--- config.mk ---
export PLATFORM = ihp-sg13g2
export DESIGN_NAME = msk_unmask_seq_flat
export DESIGN_NICKNAME = d
export VERILOG_FILES = /design/src/rtl/msk_unmask_seq_pkg.sv /design/src/rtl/msk_unmask_seq_if.sv /design/src/rtl/msk_unmask_seq_lane.sv /design/src/rtl/msk_unmask_seq.sv /design/src/flat_wrapper.sv
export SDC_FILE = /design/constraint.sdc
export NUM_CORES = 1
export LEC_CHECK = 0
export BUFFER_PORTS_ARGS = -buffer_cell sg13g2_buf_4
export CAP_MARGIN = 0
export CORE_AREA = 30 30 93 96
export CTS_BUF_LIST = sg13g2_buf_16
export CTS_CLUSTER_DIAMETER = 80
export CTS_CLUSTER_SIZE = 4
export DETAILED_ROUTE_END_ITERATION = 16
export DIE_AREA = 0 0 123 126
export GPL_TIMING_DRIVEN = 0
export PLACE_DENSITY_LB_ADDON = 0.08
export SYNTH_ARGS = -nofsm -noshare
export SYNTH_HDL_FRONTEND = slang
export SYNTH_SLANG_ARGS = --single-unit
--- constraint.sdc ---
create_clock -name clk -period 0.8 [get_ports clk]
set_input_delay 0.04 -clock clk [delete_from_list [all_inputs] [get_ports clk]]
set_output_delay 0.04 -clock clk [all_outputs]
set_load 0.005 [all_outputs]
--- src/rtl/msk_unmask_seq_pkg.sv ---
// Shared definitions for the serial share-folding unmasker: state encoding and share indexing.
package msk_unmask_seq_pkg;

    typedef enum logic [1:0] {
        ST_IDLE  = 2'd0,
        ST_FOLD  = 2'd1,
        ST_VALID = 2'd2
    } state_t;

    // Share j of bit i sits at flat position i*d+j of the input sharing.
    function automatic int share_idx(input int i, input int j, input int d);
        return i * d + j;
    endfunction

endpackage

--- src/rtl/msk_unmask_seq_if.sv ---
// Valid/ready handshake bundle between the masked core, the unmasker and the downstream sink.
interface msk_unmask_seq_if #(
    parameter int D     = 1,
    parameter int COUNT = 1
);
    logic [COUNT*D-1:0] in_shares;
    logic               in_valid;
    logic               in_ready;
    logic [COUNT-1:0]   out_data;
    logic               out_valid;
    logic               out_ready;

    modport slave (
        input  in_shares, in_valid, out_ready,
        output in_ready, out_data, out_valid
    );

    modport master (
        output in_shares, in_valid, out_ready,
        input  in_ready, out_data, out_valid
    );
endinterface

--- src/rtl/msk_unmask_seq_lane.sv ---
// One unmasked bit: holds its d share flops and folds one share per cycle into the accumulator.
module msk_unmask_seq_lane
    import msk_unmask_seq_pkg::*;
#(
    parameter int D     = 1,
    parameter int IDX_W = 1
) (
    input  logic             clk,
    input  logic             i_clear,
    input  logic             i_load,
    input  logic             i_fold,
    input  logic [IDX_W-1:0] i_idx,
    input  logic [D-1:0]     i_shares,
    output logic             o_acc
);

    logic [D-1:0] r_share;
    logic         r_acc;
    logic         w_sel;

    always_comb begin
        w_sel = 1'b0;
        for (int j = 0; j < D; j++) begin
            if (i_idx == IDX_W'(j)) w_sel = r_share[j];
        end
    end

    // Slot 0 goes straight into the accumulator, so it is never kept in the share register.
    always_ff @(posedge clk) begin
        if (i_clear) begin
            r_share <= '0;
            r_acc   <= 1'b0;
        end else if (i_load) begin
            r_share <= i_shares & ~D'(1);
            r_acc   <= i_shares[0];
        end else if (i_fold) begin
            r_acc <= r_acc ^ w_sel;
            for (int j = 0; j < D; j++) begin
                if (i_idx == IDX_W'(j)) r_share[j] <= 1'b0;
            end
        end
    end

    assign o_acc = r_acc;

endmodule

--- src/rtl/msk_unmask_seq.sv ---
// Recombines a d-share Boolean sharing into its unmasked word, one XOR level per cycle.
module msk_unmask_seq
    import msk_unmask_seq_pkg::*;
#(
    parameter int D     = 1,
    parameter int COUNT = 1
) (
    input  logic                  clk,
    input  logic                  rst,
    msk_unmask_seq_if.slave       bus,
    output logic                  busy
);

    localparam int CNT_W = $clog2(D) + 1;
    localparam int IDX_W = (D > 1) ? $clog2(D) : 1;

    state_t           r_state;
    logic [CNT_W-1:0] r_cnt;
    logic             r_out_valid;
    logic             r_busy;

    logic             w_accept;
    logic             w_out_hs;
    logic             w_load;
    logic             w_clear;
    logic             w_fold;
    logic [COUNT-1:0] w_acc;

    assign bus.in_ready = (r_state == ST_IDLE) | ((r_state == ST_VALID) & bus.out_ready);
    assign w_accept     = bus.in_valid & bus.in_ready;
    assign w_out_hs     = r_out_valid & bus.out_ready;
    assign w_load       = w_accept & ~rst;
    // A new capture overwrites the lanes, so the accumulator only needs clearing when nothing follows.
    assign w_clear      = rst | (w_out_hs & ~w_accept);
    assign w_fold       = (r_state == ST_FOLD);

    always_ff @(posedge clk) begin
        if (rst) begin
            r_state     <= ST_IDLE;
            r_cnt       <= '0;
            r_out_valid <= 1'b0;
            r_busy      <= 1'b0;
        end else begin
            case (r_state)
                ST_IDLE, ST_VALID: begin
                    if (w_accept) begin
                        r_state     <= (D > 1) ? ST_FOLD : ST_VALID;
                        r_cnt       <= CNT_W'(1);
                        r_out_valid <= (D == 1);
                        r_busy      <= 1'b1;
                    end else if (w_out_hs) begin
                        r_state     <= ST_IDLE;
                        r_cnt       <= '0;
                        r_out_valid <= 1'b0;
                        r_busy      <= 1'b0;
                    end
                end
                ST_FOLD: begin
                    if (r_cnt == CNT_W'(D - 1)) begin
                        r_state     <= ST_VALID;
                        r_cnt       <= '0;
                        r_out_valid <= 1'b1;
                    end else begin
                        r_cnt <= r_cnt + CNT_W'(1);
                    end
                end
                default: begin
                    r_state     <= ST_IDLE;
                    r_cnt       <= '0;
                    r_out_valid <= 1'b0;
                    r_busy      <= 1'b0;
                end
            endcase
        end
    end

    for (genvar gi = 0; gi < COUNT; gi++) begin : g_lane
        logic [D-1:0] w_sh;
        for (genvar gj = 0; gj < D; gj++) begin : g_sh
            assign w_sh[gj] = bus.in_shares[share_idx(gi, gj, D)];
        end

        msk_unmask_seq_lane #(
            .D     (D),
            .IDX_W (IDX_W)
        ) u_lane (
            .clk      (clk),
            .i_clear  (w_clear),
            .i_load   (w_load),
            .i_fold   (w_fold),
            .i_idx    (r_cnt[IDX_W-1:0]),
            .i_shares (w_sh),
            .o_acc    (w_acc[gi])
        );
    end

    assign bus.out_data  = r_out_valid ? w_acc : '0;
    assign bus.out_valid = r_out_valid;
    assign busy          = r_busy;

endmodule

--- src/flat_wrapper.sv ---
// flat-port wrapper written by rule: the top's interface ports become plain ports
module msk_unmask_seq_flat import msk_unmask_seq_pkg::*;
#(
    parameter int D     = 1,
    parameter int COUNT = 1
)
  (clk, rst, busy, bus_in_shares, bus_in_valid, bus_out_ready, bus_in_ready, bus_out_data, bus_out_valid);
  msk_unmask_seq_if #(.D(D), .COUNT(COUNT)) bus_i ();
  input  logic clk;
  input  logic rst;
  output logic busy;
  input wire logic [$bits(bus_i.in_shares)-1:0] bus_in_shares;
  input wire logic [$bits(bus_i.in_valid)-1:0] bus_in_valid;
  input wire logic [$bits(bus_i.out_ready)-1:0] bus_out_ready;
  output wire logic [$bits(bus_i.in_ready)-1:0] bus_in_ready;
  output wire logic [$bits(bus_i.out_data)-1:0] bus_out_data;
  output wire logic [$bits(bus_i.out_valid)-1:0] bus_out_valid;
  assign bus_i.in_shares = bus_in_shares;
  assign bus_i.in_valid = bus_in_valid;
  assign bus_i.out_ready = bus_out_ready;
  assign bus_in_ready = bus_i.in_ready;
  assign bus_out_data = bus_i.out_data;
  assign bus_out_valid = bus_i.out_valid;
  msk_unmask_seq #(.D(D), .COUNT(COUNT)) u_core (.clk(clk), .rst(rst), .bus(bus_i), .busy(busy));
endmodule
# Word level (Yosys, flattened, before mapping)
# Index checks and enable logic that the tools add are counted.
[totals] inputBits=5 out_inout_bits=4 register_bits=6 word_cells=40
[classes] mux=13 bitwise_logic=10 n_addsub=1 eq_ne=5 n_reduce_logical=6
[ops] cell="1-bit 2-to-1 mux" count=6
[ops] cell="2-bit 2-to-1 mux" count=3
[ops] cell="1-bit one-hot mux with 2 select lines" count=3
[ops] cell="2-bit AND reduction" count=3
[ops] cell="1-bit AND" count=5
[ops] cell="2-bit != test, second input constant" count=2
[ops] cell="2-bit one-hot mux with 2 select lines" count=1
[ops] cell="3-bit by 1-bit != test with 1-bit output, second input constant" count=1
[ops] cell="1-bit NOT" count=3
[ops] cell="2-bit by 1-bit == test with 1-bit output, second input constant" count=1
[ops] cell="2-bit == test, second input constant" count=1
[ops] cell="2-bit zero test" count=1
[ops] cell="1-bit OR" count=2
[ops] cell="2-bit nonzero test" count=1
[ops] cell="2-bit OR reduction" count=1
[ops] cell="1-bit adder, second input constant" count=1

# Logic depth before layout (Yosys ltp)
[logic_depth] word_depth=7 ltp_mapped=3 ltp_nobuf=3

# By module
# A second synthesis with hierarchy kept.
[unflattened] hier_cells=17 hier_area_um2=241.3
[by_module_without_submodules] module="msk_unmask_seq" n_inst=1 area_per_inst_um2=154.2 seq_area_each_um2=49.0 cells_each=12
[by_module_without_submodules] module="msk_unmask_seq_lane" n_inst=1 area_per_inst_um2=87.1 seq_area_each_um2=49.0 cells_each=5

# Least setup slack after synthesis
# Ideal clock, no wire load.
[synth_path] path_kind="reg-to-reg" start="reg, netlist name u_core.r_cnt" end="reg u_core.g_lane[0].u_lane.r_acc" setup_ps=123 path_stages_with_launch=4 t_required_ps=677 path_buffers=0 synth_period_minus_slack_ps=564 arrival_time_ps=442 setup_slack_ps=236 cell_sequence="dfrbpq_1 -> and2_2 -> a22oi_1 -> a21oi_1"
[synth_lines] element="end signal: assignment" line_no="msk_unmask_seq_lane.sv:35" rtl="r_acc <= i_shares[0];"
[synth_lines] element="end signal: assignment" line_no="msk_unmask_seq_lane.sv:37" rtl="r_acc <= r_acc ^ w_sel;"
[synth_lines] element="end: declaration" line_no="msk_unmask_seq_lane.sv:18" rtl="logic r_acc;"

==> results.sh <==
export IMPL_synth_area_um2=205
export IMPL_finalClockSkew_ns=0.000573
export IMPL_htree_levels=1
export IMPL_status="complete, no violations"
export IMPL_grt_antenna_before_repair=0
export IMPL_ir_drop_v=0.00516
export IMPL_layout_area_seq_um2=98.0
export IMPL_fmax_mhz=1570
export IMPL_timing_worst_setup_path_type="reg -> reg"
export IMPL_cp_data_required_time_ns=0.79
export IMPL_port_buffers=8
export IMPL_footprint_of_the_multi_input_gates_um2=74.4
export IMPL_layout_drive_gt1_share_pct=48.1
export IMPL_setup_violations_final=0
export IMPL_insertion_delay_ns=0.12
export IMPL_drt_first_pass_iters=2
export IMPL_postSynthRegisterBits=2
export IMPL_synthesis_area_per_instance_um2=13.7
export IMPL_nFillCells=305
export IMPL_layout_nets=34
export IMPL_timing_final_max_slew_violations=0
export IMPL_ys_warnings=1
export IMPL_dp_hpwl_um=639
export IMPL_total_length_of_routed_wires_um=762
export IMPL_leakage_power_nw=225
export IMPL_initial_core_util_pct=5.11
export IMPL_maxCapViolCount=0
export IMPL_most_frequent_cells_in_the_layout="buf_4, buf_16"
export IMPL_synth_mux_area_share_pct=0
export IMPL_drv_fanout=0
export IMPL_fp_dieW_um=123
export IMPL_pwr_density_cell_nw_per_um2=1760
export IMPL_clk_pin_slew_worst_paths_ns=0.02
export IMPL_synth_seq_area_share_pct=47.8
export IMPL_synth_simple_gate_area_share_pct=17.7
export IMPL_syn_to_final_growth_pct=127
export IMPL_cts_root_buf="buf_16"
export IMPL_hold_violations_final=0
export IMPL_fin_setup_tns_ns=0
export IMPL_ant_nets=0
export IMPL_largest_net_degree_at_the_start_of_global_routing=6
export IMPL_cts_buffers=3
export IMPL_vias=130
export IMPL_antennaDiodeCount=0
export IMPL_worst_setup_path_end_kind="register"
export IMPL_ctsResizeCount=0
export IMPL_holdBufCountCts=0
export IMPL_placedInstanceArea_um2=328
export IMPL_min_period_ns=0.637
export IMPL_tritoncts_clock_tree="done"
export IMPL_timing_hold_worst_class="in -> reg"
export IMPL_holdWs_ns=0.0573
export IMPL_final_design_area_no_fill_um2=464
export IMPL_gp_routability_congestion=0.512
export IMPL_crit_path_start_kind="register"
export IMPL_detail_route_wl_per_cell_um=28.2
export IMPL_ioPinCount=9
export IMPL_num_rows=17
export IMPL_arrival_ns=0.63
export IMPL_cts_sinks=2
export IMPL_synth_distinct_cells=12
export IMPL_synthesis_instances=15
export IMPL_global_route_overflow_total=0
export IMPL_setup_repair_after_global_routing_missed_its_margin="false"
export IMPL_final_period_utilization_pct=79.7
export IMPL_taps=0
export IMPL_drc_violations_left=0
export IMPL_post_drt_via_cell_ratio=4.81
export IMPL_fp_coreArea_um2=4010
export IMPL_drt_initial_drc_count=2
export IMPL_die_h_um=126
export IMPL_maxSlewHeadroom_pct=95.7
export IMPL_die_area_um2=15500
export IMPL_layout_commonest_cell="buf_4"
export IMPL_synth_compound_area_share_pct=18.6
export IMPL_worstMarginPinSlew_ns=0.109
export IMPL_global_route_usage_total_pct=0.838
export IMPL_cts_root_to_sink_buffers=2
export IMPL_path_max_fanout=5
export IMPL_main_combinational_cell_family_by_area_after_synthesis="compound AO/OA/AOI/OAI gates"
export IMPL_post_cts_setup_buffer_count=0
export IMPL_first_global_vias=144
export IMPL_global_route_wire_length_before_repair_um=1090
export IMPL_synth_xor_xnor_area_share_pct=0
## final cells by class
type / instances / share of cell area [%]
multi-input cells: 8 / 16.0
plain buffers: 1 / 1.56
tie cells: 2 / 3.13
inverters: 3 / 3.91
repair buffers: 8 / 25.0
flip-flops and latches: 2 / 21.1
clock buffers: 3 / 29.3
## through the flow
| step | power (W) | setup slack, ns | utilization [%] | std cells |
|---|---|---|---|---|
| 6_report | 0.000815 | 0.163 | 11.6 | 27 |
| 5_1_grt | 0.000838 | 0.115 | 11.6 | 27 |
| 4_1_cts | 0.000821 | 0.149 | 11.6 | 27 |
| 3_5_place_dp | 0.000184 | 0.156 | 8.19 | 24 |
| 3_3_place_gp | 0.000186 | 0.134 | 8.19 | 24 |
| 2_1_floorplan | 0.000156 | 0.236 | - | 16 |
## state kept, by name (all words and copies together), names as in the netlist
name / count
u_core.g_lane.u_lane.o_acc: 1
u_core.r_cnt: 1
## critical path, cell delays in order, from the launching register on
cell,delay (ns)
dfrbpq_1,0.23
and2_2,0.14
a22oi_1,0.07
a21oi_1,0.08
## cells by family after synthesis
group,count (synthesis)
buffers and inverters,4
AO/OA/AOI/OAI,4
other,1
AND/OR/NAND/NOR,4
flip-flops,2
## final timing paths
check | from | end | slack, ns | depth (start not counted)
max | u_core.r_cnt | u_core.g_lane[0].u_lane.o_acc | 0.16 | 3
min | rst | u_core.g_lane[0].u_lane.o_acc | 0.06 | 2
max reg2reg | u_core.r_cnt | u_core.g_lane[0].u_lane.o_acc | 0.16 | 3
min reg2reg | u_core.r_cnt | u_core.r_cnt | 0.39 | 2
## synthesized netlist by cell type
cell type	n	area, µm²
dfrbpq_1	2	98.0
tiehi	1	7.26
nor2b_1	1	9.07
inv_2	1	7.26
and2_1	1	9.07
a22oi_1	1	10.8
o21ai_1	1	9.07
buf_1	1	7.26
inv_1	2	10.9
a21oi_1	2	18.1
and2_2	1	10.9
nand2_1	1	7.26
## routing by layer
layer / part of all wire (%) / wire [µm] / track usage, %
Metal4: 0 / 0 / 0
Metal5: 0 / 0 / 0
Metal3: 70 / 532 / 2.05
Metal2: 30 / 230 / 1.17
## where the power goes
part	switching [W]	internal [W]
combinational	0.0000136	0.0000236
clock	0.0000896	0.000543
sequential	0.00000353	0.000142
total	0.000107	0.000708
(Power assumes the default switching activity.)
